### src/rtl/seq_b2_divider_if.sv
// seq_b2_divider_if: operand/result handshake bundle for the sequential radix-2 divider.
// master = operand producer / result consumer side, slave = divider side.
interface seq_b2_divider_if #(
  parameter int N = 2
);
  logic           in_valid;
  logic           in_ready;
  logic [2*N-1:0] x;
  logic [N-1:0]   y;
  logic           out_valid;
  logic           out_ready;
  logic [N-1:0]   q;
  logic [N-1:0]   r;
  logic           no_div;

  modport master (
    output in_valid, x, y, out_ready,
    input  in_ready, out_valid, q, r, no_div
  );

  modport slave (
    input  in_valid, x, y, out_ready,
    output in_ready, out_valid, q, r, no_div
  );
endinterface

### src/rtl/seq_b2_divider.sv
// seq_b2_divider: sequential restoring divider, 2N-bit dividend by N-bit divisor,
// one quotient bit per clock, valid/ready on both sides.
// Optional macro SEQ_B2_DIVIDER_EARLY_NO_DIV_EN: an infeasible division skips the
// step phase and reports early; without it latency is data-independent (N+2 edges).
module seq_b2_divider #(
  parameter int N = 2
) (
  input logic             clock,
  input logic             reset,
  seq_b2_divider_if.slave bus
);

  localparam int CW = $clog2(N + 1);

  typedef enum logic [1:0] {
    S_IDLE  = 2'd0,
    S_CHECK = 2'd1,
    S_STEP  = 2'd2,
    S_DONE  = 2'd3
  } state_e;

  state_e         state_q, state_d;
  logic [2*N-1:0] x_q, x_d;           // dividend shift register, next bit at [N-1]
  logic [N-1:0]   y_q, y_d;           // divisor
  logic [N-1:0]   rem_q, rem_d;       // partial remainder R
  logic [N-1:0]   quo_q, quo_d;       // quotient bits collected MSB first
  logic [CW-1:0]  cnt_q, cnt_d;       // completed step count
  logic           nd_q, nd_d;         // infeasibility captured in CHECK
  logic [N-1:0]   q_q, q_d;
  logic [N-1:0]   r_q, r_d;
  logic           no_div_q, no_div_d;
  logic           out_valid_q, out_valid_d;
  logic           in_ready_q, in_ready_d;

  logic [N:0]     trial_s;
  logic           ge_s;
  logic [N-1:0]   diff_s;
  logic [N-1:0]   rem_step_s;
  logic [N-1:0]   quo_step_s;
  logic           nd_chk_s;
  logic           last_step_s;
  logic           accept_s;
  logic           release_s;

  // Restoring step datapath: trial value, compare and subtract at N+1 bits.
  always_comb begin
    trial_s     = {rem_q, x_q[N-1]};
    ge_s        = (trial_s >= {1'b0, y_q});
    // Low N bits of the N+1-bit difference; the result is < y whenever feasible.
    diff_s      = trial_s[N-1:0] - y_q;
    rem_step_s  = ge_s ? diff_s : trial_s[N-1:0];
    quo_step_s  = {quo_q[N-2:0], ge_s};
    nd_chk_s    = (y_q == {N{1'b0}}) | (x_q[2*N-1:N] >= y_q);
    last_step_s = (cnt_q == CW'(N - 1));
    accept_s    = bus.in_valid & in_ready_q;
    release_s   = out_valid_q & bus.out_ready;
  end

  // State and datapath registers with synchronous reset that discards any operation.
  always_ff @(posedge clock) begin
    if (reset) begin
      state_q     <= S_IDLE;
      x_q         <= {(2*N){1'b0}};
      y_q         <= {N{1'b0}};
      rem_q       <= {N{1'b0}};
      quo_q       <= {N{1'b0}};
      cnt_q       <= {CW{1'b0}};
      nd_q        <= 1'b0;
      q_q         <= {N{1'b0}};
      r_q         <= {N{1'b0}};
      no_div_q    <= 1'b0;
      out_valid_q <= 1'b0;
      in_ready_q  <= 1'b1;
    end else begin
      state_q     <= state_d;
      x_q         <= x_d;
      y_q         <= y_d;
      rem_q       <= rem_d;
      quo_q       <= quo_d;
      cnt_q       <= cnt_d;
      nd_q        <= nd_d;
      q_q         <= q_d;
      r_q         <= r_d;
      no_div_q    <= no_div_d;
      out_valid_q <= out_valid_d;
      in_ready_q  <= in_ready_d;
    end
  end

  // Next-state selection.
  always_comb begin
    state_d = state_q;
    case (state_q)
      S_IDLE: begin
        if (accept_s) state_d = S_CHECK;
        else          state_d = S_IDLE;
      end
      S_CHECK: begin
`ifdef SEQ_B2_DIVIDER_EARLY_NO_DIV_EN
        if (nd_chk_s) state_d = S_DONE;
        else          state_d = S_STEP;
`else
        state_d = S_STEP;
`endif
      end
      S_STEP: begin
        if (last_step_s) state_d = S_DONE;
        else             state_d = S_STEP;
      end
      S_DONE: begin
        if (release_s) state_d = S_IDLE;
        else           state_d = S_DONE;
      end
      default: state_d = S_IDLE;
    endcase
  end

  // Per-state register updates and registered handshake outputs.
  always_comb begin
    x_d         = x_q;
    y_d         = y_q;
    rem_d       = rem_q;
    quo_d       = quo_q;
    cnt_d       = cnt_q;
    nd_d        = nd_q;
    q_d         = q_q;
    r_d         = r_q;
    no_div_d    = no_div_q;
    out_valid_d = out_valid_q;
    case (state_q)
      S_IDLE: begin
        if (accept_s) begin
          x_d = bus.x;
          y_d = bus.y;
        end else begin
          x_d = x_q;
          y_d = y_q;
        end
      end
      S_CHECK: begin
        nd_d  = nd_chk_s;
        rem_d = x_q[2*N-1:N];
        quo_d = {N{1'b0}};
        cnt_d = {CW{1'b0}};
      end
      S_STEP: begin
        // Steps run even when infeasible so latency stays constant; DONE masks them.
        rem_d = rem_step_s;
        quo_d = quo_step_s;
        x_d   = {x_q[2*N-2:0], 1'b0};
        cnt_d = cnt_q + CW'(1);
      end
      S_DONE: begin
        // First DONE cycle publishes the result; after that it is held until taken.
        if (!out_valid_q) begin
          q_d         = nd_q ? {N{1'b0}} : quo_q;
          r_d         = nd_q ? {N{1'b0}} : rem_q;
          no_div_d    = nd_q;
          out_valid_d = 1'b1;
        end else if (release_s) begin
          out_valid_d = 1'b0;
        end else begin
          out_valid_d = 1'b1;
        end
      end
      default: begin
        out_valid_d = 1'b0;
      end
    endcase
    in_ready_d = (state_d == S_IDLE);
  end

  assign bus.in_ready  = in_ready_q;
  assign bus.out_valid = out_valid_q;
  assign bus.q         = q_q;
  assign bus.r         = r_q;
  assign bus.no_div    = no_div_q;

endmodule
### src/flat_wrapper.sv
// flat-port wrapper written by rule: the top's interface ports become plain ports
module seq_b2_divider_flat 
#(
  parameter int N = 2
)
  (clock, reset, bus_in_valid, bus_x, bus_y, bus_out_ready, bus_in_ready, bus_out_valid, bus_q, bus_r, bus_no_div);
  seq_b2_divider_if #(.N(N)) bus_i ();
  input logic clock;
  input logic reset;
  input wire logic [$bits(bus_i.in_valid)-1:0] bus_in_valid;
  input wire logic [$bits(bus_i.x)-1:0] bus_x;
  input wire logic [$bits(bus_i.y)-1:0] bus_y;
  input wire logic [$bits(bus_i.out_ready)-1:0] bus_out_ready;
  output wire logic [$bits(bus_i.in_ready)-1:0] bus_in_ready;
  output wire logic [$bits(bus_i.out_valid)-1:0] bus_out_valid;
  output wire logic [$bits(bus_i.q)-1:0] bus_q;
  output wire logic [$bits(bus_i.r)-1:0] bus_r;
  output wire logic [$bits(bus_i.no_div)-1:0] bus_no_div;
  assign bus_i.in_valid = bus_in_valid;
  assign bus_i.x = bus_x;
  assign bus_i.y = bus_y;
  assign bus_i.out_ready = bus_out_ready;
  assign bus_in_ready = bus_i.in_ready;
  assign bus_out_valid = bus_i.out_valid;
  assign bus_q = bus_i.q;
  assign bus_r = bus_i.r;
  assign bus_no_div = bus_i.no_div;
  seq_b2_divider #(.N(N)) u_core (.clock(clock), .reset(reset), .bus(bus_i));
endmodule
### config.mk
export PLATFORM = ihp-sg13g2
export DESIGN_NAME = seq_b2_divider_flat
export DESIGN_NICKNAME = d
export VERILOG_FILES = /design/src/rtl/seq_b2_divider_if.sv /design/src/rtl/seq_b2_divider.sv /design/src/flat_wrapper.sv
export SDC_FILE = /design/constraint.sdc
export NUM_CORES = 1
export LEC_CHECK = 0
export BUFFER_PORTS_ARGS = -buffer_cell sg13g2_buf_4
export CAP_MARGIN = 25
export CORE_UTILIZATION = 45
export CTS_BUF_LIST = sg13g2_buf_2
export DETAILED_ROUTE_END_ITERATION = 6
export PLACE_DENSITY = 0.66
export SETUP_SLACK_MARGIN = 0.1
export SLEW_MARGIN = 20
export SYNTH_ARGS = -nofsm -noshare
export SYNTH_HDL_FRONTEND = slang
export SYNTH_SLANG_ARGS = --single-unit
### constraint.sdc
create_clock -name clock -period 1.2 [get_ports clock]
set_input_delay 0.3 -clock clock [delete_from_list [all_inputs] [get_ports clock]]
set_output_delay 0.3 -clock clock [all_outputs]
set_load 0.02 [all_outputs]
Yosys cells after proc, flatten, opt, wreduce, memory -nomap -nowiden
Index checks and enable logic that the tools add are counted.
{"block": "word_totals", "register_bits": 22, "input_bits": 10, "output_inout_bits": 7, "word_cells": 47}
{"block": "op_classes", "addsub": 2, "order_cmp": 2, "eq_ne": 5, "mux": 14, "n_bitwise": 4, "n_reduce_logical": 8}
{"cell": "2-bit case mux with 2 select lines", "n": 3}
{"cell": "2-bit 2-to-1 mux", "n": 4}
{"cell": "2-bit case mux with 4 select lines", "n": 1}
{"cell": "4-bit case mux with 2 select lines", "n": 1}
{"cell": "2-bit logical NOT", "n": 3}
{"cell": "2-bit AND reduction", "n": 3}
{"cell": "2-bit by 1-bit equality test with 1-bit output, second input constant", "n": 2}
{"cell": "2-bit equality test, second input constant", "n": 2}
{"cell": "1-bit 2-to-1 mux", "n": 4}
{"cell": "4-bit 2-to-1 mux", "n": 1}
{"cell": "2-bit nonzero test", "n": 2}
{"cell": "3-bit by 2-bit >= comparator with 1-bit output", "n": 1}
{"cell": "2-bit by 1-bit adder with 2-bit output, second input constant", "n": 1}
{"cell": "1-bit AND", "n": 2}
{"cell": "2-bit >= comparator", "n": 1}
{"cell": "2-bit by 1-bit inequality test with 1-bit output, second input constant", "n": 1}
{"cell": "2-bit subtractor", "n": 1}
{"cell": "1-bit inverter", "n": 1}
{"cell": "1-bit OR", "n": 1}

Logic depth before layout (Yosys ltp)
Gate-level depths: netlist of the first run.
{"block": "logic_depth", "ltp_word": 4, "ltp_mapped": 5, "mapped_depth_nobuf": 4}

Least setup slack after synthesis of the first run
OpenSTA, ideal clock, no wires.
{"block": "synth_path", "kind": "input to register", "start": "in reset", "end": "reg u_core.rem_q[1]", "setup_time_ps": 128, "t_arrival_ps": 710, "t_required_ps": 1072, "path_slack_ps": 362, "stages": 4, "path_buffers": 1, "cell_sequence": "buf_1 > or4_1 > mux2_1 > o21ai_1"}
{"item": "start: declaration", "line_no": "flat_wrapper.sv:9", "rtl": "input logic reset;"}
{"item": "end signal: assignment", "line_no": "seq_b2_divider.sv:65", "rtl": "rem_q <= {N{1'b0}};"}
{"item": "end signal: assignment", "line_no": "seq_b2_divider.sv:78", "rtl": "rem_q <= rem_d;"}
{"item": "end: declaration", "line_no": "seq_b2_divider.sv:25", "rtl": "logic [N-1:0] rem_q, rem_d;"}

Final worst setup path of the first run
{"block": "layout_path", "start": "reg u_core.state_q[1]", "end": "reg u_core.x_q[2]"}
{"block": "layout_between", "elab_chain_cells": 3, "word_cells_on_any_way": 6, "classes_between": "2 x eq/ne; 1 x mux; 3 x reduce/logical"}
{"item": "start: declaration", "line_no": "seq_b2_divider.sv:22", "rtl": "state_e state_q, state_d;"}
{"item": "start signal: assignment", "line_no": "seq_b2_divider.sv:75", "rtl": "state_q <= state_d;"}
{"item": "2-bit logical NOT or 2-bit equality test (tied branches)", "line_no": "seq_b2_divider.sv:130", "rtl": "case (state_q)"}
{"item": "2-bit by 1-bit inequality test with 1-bit output (no line) or 2-bit nonzero test (tied branches)"}
{"item": "2-bit AND reduction (no line)"}
{"item": "end signal: assignment", "line_no": "seq_b2_divider.sv:63", "rtl": "x_q <= {(2*N){1'b0}};"}
{"item": "end: declaration", "line_no": "seq_b2_divider.sv:23", "rtl": "logic [2*N-1:0] x_q, x_d;"}
Parallel ways exist; a longest one is shown, timed or not.
A chain may end at the register's enable or synchronous reset.

==> metrics.txt, run 1 <==
outcome complete, no violations; slowest CP cell dfrbpq_1; Leak Pwr approximately 120 nW; WL Metal4 between 50 and 60 um; hold buffers post-CTS 0; final setup vio count 0; fin crit period about 1 ns; area of the multi-input gates approximately 1000 um2; gp weighted congestion about 0.47; Tcrit/Tclk final 0.826; largest family of logic cells by synthesized area simple AND/OR/NAND/NOR gates; Combinational Power Share 0.125; most used cell, CP nor2_1; max-fanout violation count 0; Antenna Cells 0; pwr dens 587 nW/um2; Die ar. between 10000 and 15000 um2; post-synthesis mux area share 0.0587; fin nets ~180; Mapped Area 2160 um2; Simple-Gate Fraction of Synth Area 0.267; clock tree sinks 22; Main synth FF type dfrbpq_1; critical path type flop to flop; CP required ~1.3 ns; fillers approximately 250; Area Growth Syn to Fin 19.1%; layout cell share with drive strength beyond 1 0.187; xor/xnor cell area share of the yosys netlist 0.00671; initial core utilization 0.491; slew margin rel. 0.932; Die Ht 104 um; Sum Neg Setup Slack 0 ns; Slew @ Worst Pin approximately 0.17 ns; dpl ws between 0.2 and 0.25 ns; port buffer count 16; Slowest Stage Delay on Critical Path ~0.29 ns; first-pass GRT wire length between 6000 and 7000 um; grt ovf 0; fin worst setup slack ~0.21 ns; Slew Viols, Final 0; drt pass-1 iters 4; Clk pin slew, worst setup/hold paths approximately 0.07 ns; core footprint 4410 um2; Clock Tree Buf Depth 2; sequential cell area fraction in the yosys report 0.498; CP Max Fanout 8; Int Power between 1 and 1.5 mW; register area 1080 um2; Post-Syn Instances between 100 and 150; Via density ~5.7; FF+latch count, synth 22; Synth cell types 27; total CTS buffers 5; Metal3 routed WL approximately 1500 um; initial antenna violation count 0; Reg-to-Reg Start u_core.state_q[1]$_SDFF_PP0_; CTS tree built; most frequent cells in the layout dfrbpq_1 (22), tiehi (22), buf_4 (16), a21oi_1 (13), o21ai_1 (11); Critical Path AT roughly 1.1 ns; f_max about 1000 MHz; IO Count 17; root buf cell buf_2; Max-Cap Viols 0; Min-Delay Path Class input pin to flop; vias in the first global route between 1000 and 1500; Die Span X approximately 100 um; DP Wirelength 2800 um; Final Hold Vio Count 0; Worst setup startpoint u_core.state_q[1]$_SDFF_PP0_; drt initial violations 82; Total GRT Usage 0.0523; critical path launch point type flop; Avg Synthesized Cell Area 17.2 um2; Ys Warns 1; P_sw roughly 0.29 mW; row count 17; post-route ant nets 0; compound-cell area share of the yosys netlist 0.127; Total Power 1.51 mW; largest net degree at the start of global routing 9; post-CTS setup buffer count 0; DR vias 968; drc violations 0; Hold Startpoint reset; CP cell instances buf_1 -> a21oi_2 -> nor2_1 -> nor2_1 -> nor3_1; switching share of total power 0.190; WL/cell roughly 21 um; share of total power in sequential cells 0.711; H-tree Lvls 2; WL Metal2 ~2000 um; RSZ-0062 raised after global routing false; clock share of power 0.164; worst vdd ir between 3 and 4 mV; DRT Wirelength 3600 um; Tap Cells 0; Post-CTS Resized 0; crit end category flop; Worst-Skew Late Latency 0.21 ns; skew final 0.00827 ns
-- path summary, 6_finish.rpt --
kind,endpoint,slack [ns],depth (start not counted)
worst max-delay path,u_core.x_q[2]$_SDFFE_PP0P_,0.21,5
worst min-delay path,u_core.x_q[3]$_SDFFE_PP0P_,0.26,2
worst max register to register,u_core.x_q[2]$_SDFFE_PP0P_,0.21,5
worst min register to register,u_core.bus.r[0]$_SDFFE_PP0P_,0.31,2
-- area by class of cell --
| type | instances | share of cell area |
|---|---|---|
| flip-flops and latches | 22 | 0.418 |
| multi-input cells | 96 | 0.386 |
| repair buffers | 23 | 0.110 |
| tie cells | 22 | 0.0619 |
| clock buffers | 5 | 0.0176 |
| clock inverters | 2 | 0.00422 |
| inverters | 1 | 0.00211 |
-- per-stage QoR --
stage	util	hold WS [ns]	instances	instance area, um2
2_1_floorplan	-	0.280	147	2320
3_3_place_gp	0.572	0.295	164	2520
3_5_place_dp	0.572	0.301	164	2520
4_1_cts	0.585	0.253	171	2580
5_1_grt	0.585	0.232	171	2580
6_report	0.585	0.256	171	2580
-- layer usage --
layer   global-route usage  vias up  part of all wire
Metal1                   -      519                 -
Metal2               0.136      433              0.56
Metal3              0.0801       16              0.43
Metal4                   0        0             0.016
Metal5                   0        -                 0
-- registers in the layout (all words and copies together), names as in the netlist --
| signal | flops |
|---|---|
| u_core.bus.in_ready | 1 |
| u_core.nd_q | 1 |
| u_core.quo_q | 2 |
| u_core.x_q | 4 |
| u_core.state_q | 2 |
| u_core.y_q | 2 |
| u_core.bus.q | 2 |
| u_core.bus.r | 2 |
| u_core.bus.out_valid | 1 |
| u_core.cnt_q | 2 |
| u_core.bus.no_div | 1 |
| u_core.rem_q | 2 |
-- critical path, delay by kind of cell (launching register included) --
kind | cells | cell delay, ns
buf+inv | 1 | 0.17
compound gates | 1 | 0.10
simple gates | 3 | 0.30
flops | 1 | 0.29
-- power by group through the flow --
| stage | clock (mW) | sequential (mW) | combinational (mW) |
|---|---|---|---|
| final | 0.248 | 1.07 | 0.190 |
| after global routing | 0.289 | 1.08 | 0.212 |
| after CTS | 0.258 | 1.07 | 0.188 |
| after detailed placement | 0 | 1.09 | 0.187 |
| after global placement | 0 | 1.09 | 0.183 |
| after floorplan | 0 | 1.08 | 0.155 |
-- cells in the mapped netlist (2+ instances only) --
master,count,area [um2]
buf_1,3,21.8
mux2_1,7,127
nor2_1,10,72.6
nand2_1,8,58.1
or3_1,2,25.4
nand3b_1,6,76.2
nor3_2,3,49.0
o21ai_1,11,99.8
and2_1,3,27.2
a21oi_1,13,118
a22oi_1,4,43.4
dfrbpq_1,22,1080
nor2b_2,2,25.4
nor3_1,6,54.4
nor2_2,3,32.7
nand2b_1,6,54.4
nor2b_1,6,54.4
buf_8,2,47.2
-- logic make-up after synthesis --
family / after synthesis
AO/OA/AOI/OAI: 29
XOR/XNOR: 1
buffers and inverters: 7
flip-flops: 22
multiplexers: 7
other: 1
AND/OR/NAND/NOR: 59
(Power assumes the default switching activity.)
==> run 2, diff against run 1 <==
- ABC_AREA: unset -> 1
- PLACE_DENSITY: 0.66 -> 0.67
- clock period: 1.2 -> 0.96 ns (I/O delays scaled with it)
==> run 2 against run 1 <==
Against the previous run:
- via count fell by 0.21%
- design area grew 2.4%
- clock power up 25%
- die area shrank 6.6%
- sequential power grew 31%
- non-clock buffer count is 22 higher
- critical endpoint is now u_core.bus.in_ready$_SDFF_PP1_
- largest cell class unchanged
- largest power group unchanged
- highest routed layer unchanged
==> metrics.txt, run 2 <==
Ys Warns 1; slew margin rel. 0.931; largest reg by FF count u_core.x_q; critical path launch point type flop; Total GRT Usage 0.0477; skew final roughly 0.0063 ns; WL/cell around 19 um; DP Wirelength 2430 um; fillers roughly 230; hold buffers post-CTS 0; core footprint 4190 um2; DRT Wirelength between 3000 and 4000 um; most frequent cells in the layout buf_1 (24), tiehi (22), dfrbpq_1 (18), buf_4 (16), a21oi_1 (14); IO Count 17; drt pass-1 iters 4; row count 17; f_max approximately 1100 MHz; Clk pin slew, worst setup/hold paths approximately 0.070 ns; Synth cell types 23; Worst-Skew Late Latency 0.20 ns; clock tree sinks 22; port buffer count 16; root buf cell buf_2; largest net degree at the start of global routing 9; top-count cell post-synth dfrbpq_1; fin crit period approximately 0.91 ns; drc violations 0; Avg Synthesized Cell Area 16.5 um2; Min-Delay Path Class input pin to flop; CP required 1.05 ns; worst vdd ir 6.64 mV; Tap Cells 0; layout cell share with drive strength beyond 1 0.296; CP Max Fanout 5; fin worst setup slack about 0.05 ns; grt ovf 0; Die Ht between 100 and 150 um; critical path type flop to flop; area leader, netlist dfrbpq_1; crit end category flop; Via density 5.11; Die Span X about 100 um; pwr dens 798 nW/um2; Critical Path AT 1.00 ns; FF+latch count, synth 22; vias in the first global route around 900; initial antenna violation count 0; total CTS buffers 5; area of the multi-input gates about 760 um2; RSZ-0062 raised after global routing true; post-route ant nets 0; H-tree Lvls 2; Die ar. about 10000 um2; most common cell after layout, fill and taps aside buf_1; dpl ws about 0.046 ns; final design area excluding fillers between 2000 and 3000 um2; Commonest cells post-synth dfrbpq_1 (22), a21oi_1 (14), nor2_1 (13), inv_1 (11), o21ai_1 (11); drt initial violations 44; Final Hold Vio Count 0; Leak Pwr roughly 110 nW; DR top layer Metal4; Slew Viols, Final 0; DR vias 966; Slew @ Worst Pin ~0.17 ns; Mapped Area around 2000 um2; CTS tree built; Metal3 routed WL 1330 um; Synth top area share 0.552; max-fanout violation count 0; WL Metal2 a little over 2000 um; Max-Cap Viols 0; WL Metal4 218 um; max reg flops 4; final setup vio count 0; Antenna Cells 0; outcome complete, no violations; sequential cell area fraction in the yosys report 0.552; fin nets ~200; Area Growth Syn to Fin 35.2%; Synth area leaders dfrbpq_1 (55%), a21oi_1 (6.5%), o21ai_1 (5.1%); gp weighted congestion ~0.47; Post-Syn Instances 118; Tcrit/Tclk final 0.946; Main synth FF type dfrbpq_1; initial core utilization 0.465; register area approximately 1100 um2; placed inst area about 2300 um2; first-pass GRT wire length between 5000 and 6000 um; Clock Tree Buf Depth 2
## run 2: cell types whose count changed in the layout (fill, tap and decap cells not counted), sizes merged, moves of 5 or more
cell | before | now
inv | 3 | 16
nand3b | 6 | 1
buf | 28 | 50
nor2b | 8 | 1
nand2 | 9 | 14
nand2b | 7 | 1
nor2 | 13 | 21
mux2 | 7 | 0
nor3 | 9 | 1
## run 2: metal layers
layer	GRT usage	vias up
Metal1	-	534
Metal2	0.134	403
Metal5	0	-
Metal4	0.00238	0
Metal3	0.0646	29
## run 2: report_power, final
| part | internal, mW | total, mW | switching (mW) |
|---|---|---|---|
| Sequential | 1.35 | 1.40 | 0.0494 |
| Clock | 0.110 | 0.309 | 0.199 |
| Combinational | 0.181 | 0.397 | 0.216 |
| Total | 1.64 | 2.11 | 0.464 |
## run 2: metrics by stage
step | TNS, ns | hold slack [ns] | total power, mW | utilization | cells
floorplan | 0 | 0.275 | 1.63 | - | 139
global placement | 0 | 0.292 | 1.71 | 0.559 | 158
detailed placement | 0 | 0.300 | 1.71 | 0.559 | 158
CTS | 0 | 0.181 | 2.05 | 0.590 | 172
global route | -0.0111 | 0.165 | 2.20 | 0.629 | 189
finish | 0 | 0.188 | 2.11 | 0.629 | 189
## run 2: path summary, 6_finish.rpt
path | startpoint | endpoint | slack [ns] | cells after the start
max | u_core.state_q[1]$_SDFF_PP0_ | u_core.bus.in_ready$_SDFF_PP1_ | 0.05 | 9
min | reset | u_core.quo_q[0]$_SDFFE_PP0P_ | 0.19 | 2
max reg2reg | u_core.state_q[1]$_SDFF_PP0_ | u_core.bus.in_ready$_SDFF_PP1_ | 0.05 | 9
min reg2reg | u_core.quo_q[1]$_SDFFE_PP0P_ | u_core.bus.q[1]$_SDFFE_PP0P_ | 0.32 | 2
## run 2: cell families after synthesis
kind of cell | Yosys count | share of synthesized area
and+or+nand+nor | 41 | 0.188
AOI/OAI and AO/OA | 37 | 0.189
DFF | 22 | 0.552
buffers and inverters | 16 | 0.0595
xor gates and xnor gates | 1 | 0.00744
other | 1 | 0.00372
## run 2: repair_timing
action                                  4_1_cts  5_1_grt
setup buffers                                 7       17
cloned                                        0        0
pin swaps                                     3       10
endpoints found under the setup margin        5       18
resized for setup                             6       10
## run 2: final cells by class
cell class / instances / area share
clock buffers: 5 / 0.0172
clock inverters: 2 / 0.00412
inverters: 14 / 0.0357
multi-input cells: 79 / 0.289
flip-flops and latches: 22 / 0.411
tie cells: 22 / 0.0605
repair buffers: 45 / 0.182
## run 2: worst max-delay path, cell delays in order, from the launching register on
cell      delay, ns
dfrbpq_2       0.22
inv_4          0.03
nor2_2         0.09
buf_1          0.10
buf_1          0.09
nand2_2        0.07
nor2_2         0.07
nor2_2         0.04
nand3_1        0.04
nand2_1        0.04
==> run 3, diff against run 2 <==
- ABC_AREA: 1 -> 0
- GPL_ROUTABILITY_DRIVEN: unset -> 0
- MAX_ROUTING_LAYER: unset -> Metal4
- PLACE_DENSITY: 0.67 -> 0.66
==> run 3 against run 2 <==
Against the previous run:
- clock skew rose by 0.0013 ns
- sequential cell count did not move
- via count rose by 1.4%
==> metrics.txt, run 3 (same netlist as run 1, synthesis figures left out) <==
outcome complete, no violations; hold buffers post-CTS 0; critical path type flop to flop; DRT Wirelength around 3700 um; slowest CP cell dfrbpq_1; CTS tree built; first-pass GRT wire length roughly 6100 um; Tcrit/Tclk final 0.869; post-route ant nets 0; Worst setup startpoint u_core.y_q[1]$_SDFFE_PP0P_; CP Max Fanout 6; drt pass-1 iters 4; clock tree sinks 22; Crit path buffers/inverters 0; P_sw between 0.3 and 0.4 mW; largest net degree at the start of global routing 9; Total GRT Usage 0.0728; grt ovf 0; Die Span X 104 um; most common cell after layout, fill and taps aside tiehi; Clk pin slew, worst setup/hold paths 0.07 ns; fin nets approximately 200; Leak Pwr roughly 120 nW; Die ar. 10900 um2; skew final approximately 0.0076 ns; Via density about 5.3; critical path launch point type flop; fin worst setup slack approximately 0.13 ns; Slew @ Worst Pin approximately 0.15 ns; Die Ht between 100 and 150 um; core footprint about 4400 um2; vias in the first global route ~1000; register area approximately 1100 um2; f_max between 1000 and 1500 MHz; most used cell, CP a21oi_1; slew margin rel. 0.942; Int Power 1.57 mW; fin crit period ~0.83 ns; Antenna Cells 0; crit end category flop; WP depth 4; Final Hold Vio Count 0; Combinational Power Share 0.144; R2R setup slack between 0.1 and 0.15 ns; Critical Path AT between 0.9 and 1 ns; layout cell share with drive strength beyond 1 0.249; CP cell instances nor2b_1 -> a21oi_1 -> or3_1 -> a21oi_1; Metal3 routed WL ~1600 um; reg2reg path depth 4; Tap Cells 0; WL Metal4 between 20 and 30 um; drt initial violations 48; area of the multi-input gates 1010 um2; root buf cell buf_2; final setup vio count 0; pwr dens slightly above 700 nW/um2; Max-Cap Viols 0; dpl ws approximately 0.054 ns; IO Count 17; max-fanout violation count 0; Reg-to-Reg Start u_core.y_q[1]$_SDFFE_PP0P_; worst vdd ir around 4.5 mV; r2r endpoint u_core.rem_q[0]$_SDFFE_PP0P_; drc violations 0; Finished Layout Cells between 150 and 200; port buffer count 16; DR vias 980; Sum Neg Setup Slack 0 ns; share of total power in sequential cells 0.694; largest reg by FF count u_core.x_q; max reg flops 4; Area Growth Syn to Fin 26.7%; initial antenna violation count 0; Worst-Skew Late Latency ~0.21 ns; WL/cell 19.9 um; cell family with most CP delay simple AND/OR/NAND/NOR gates; WL Metal2 a little over 2000 um; initial core utilization 0.491; most frequent cells in the layout tiehi (22), buf_4 (16), buf_1 (16), dfrbpq_1 (16), a21oi_1 (13); Hold Path Stages 2; Slew Viols, Final 0; Clock Tree Buf Depth 2; switching share of total power 0.191; Slowest Stage Delay on Critical Path 0.26 ns; row count 17; DP Wirelength approximately 2800 um; CP required between 1 and 1.5 ns; dpl cells between 150 and 200; RSZ-0062 raised after global routing true; fillers 243; H-tree Lvls 2; clock share of power 0.162; CP Capture Point u_core.rem_q[0]$_SDFFE_PP0P_; total CTS buffers 5; Min-Delay Path Class input pin to flop
## run 3: cell types whose count changed in the layout (fill, tap and decap cells not counted), sizes merged, moves of 5 or more
cell    delta
nor2       -8
inv       -13
nor2b      +7
nand3b     +5
nand2      -5
nand2b     +6
buf        -8
mux2       +7
nor3       +8
## run 3: layout make-up
type                            instances  area share
Tie cell                               22      0.0582
Clock inverter                          2     0.00397
Sequential cell                        22       0.397
Multi-Input combinational cell         96       0.368
Timing Repair Buffer                   37       0.154
Inverter                                1     0.00199
Clock buffer                            5      0.0165
## run 3: power by group through the flow
stage / Combinational (mW) / Sequential, mW / Clock, mW
after floorplan: 0.193 / 1.35 / 0
after global placement: 0.251 / 1.37 / 0
after detailed placement: 0.253 / 1.37 / 0
after CTS: 0.259 / 1.34 / 0.333
after global routing: 0.309 / 1.35 / 0.379
final: 0.280 / 1.35 / 0.314
## run 3: routing by layer
| layer | vias up | share of wire | track usage |
|---|---|---|---|
| Metal4 | 0 | 0.0079 | 0 |
| Metal3 | 8 | 0.43 | 0.0774 |
| Metal5 | - | 0 | - |
| Metal2 | 424 | 0.56 | 0.139 |
| Metal1 | 548 | - | - |
## run 3: repair_timing
action | in CTS | in global routing
pin swaps | 0 | 5
cloned | 0 | 0
setup buffers | 3 | 7
resized for setup | 2 | 10
endpoints found under the setup margin | 13 | 18
## run 3: worst min-delay path by stage
stage / slack [ns] / startpoint / endpoint
global route: 0.15 / reset / u_core.rem_q[0]$_SDFFE_PP0P_
detailed placement: 0.29 / u_core.x_q[0]$_SDFFE_PP0P_ / u_core.x_q[0]$_SDFFE_PP0P_
floorplan: 0.28 / u_core.x_q[0]$_SDFFE_PP0P_ / u_core.x_q[0]$_SDFFE_PP0P_
CTS: 0.17 / reset / u_core.rem_q[0]$_SDFFE_PP0P_
finish: 0.19 / reset / u_core.rem_q[0]$_SDFFE_PP0P_
global placement: 0.29 / u_core.x_q[0]$_SDFFE_PP0P_ / u_core.x_q[0]$_SDFFE_PP0P_
## run 3: stage by stage
step	cell area [um2]	power [mW]	hold slack (ns)	util
5_1_grt	2740	2.04	0.147	0.622
2_1_floorplan	2320	1.55	0.280	-
6_report	2740	1.94	0.186	0.622
4_1_cts	2670	1.93	0.172	0.604
3_3_place_gp	2580	1.62	0.289	0.586
3_5_place_dp	2580	1.62	0.294	0.586
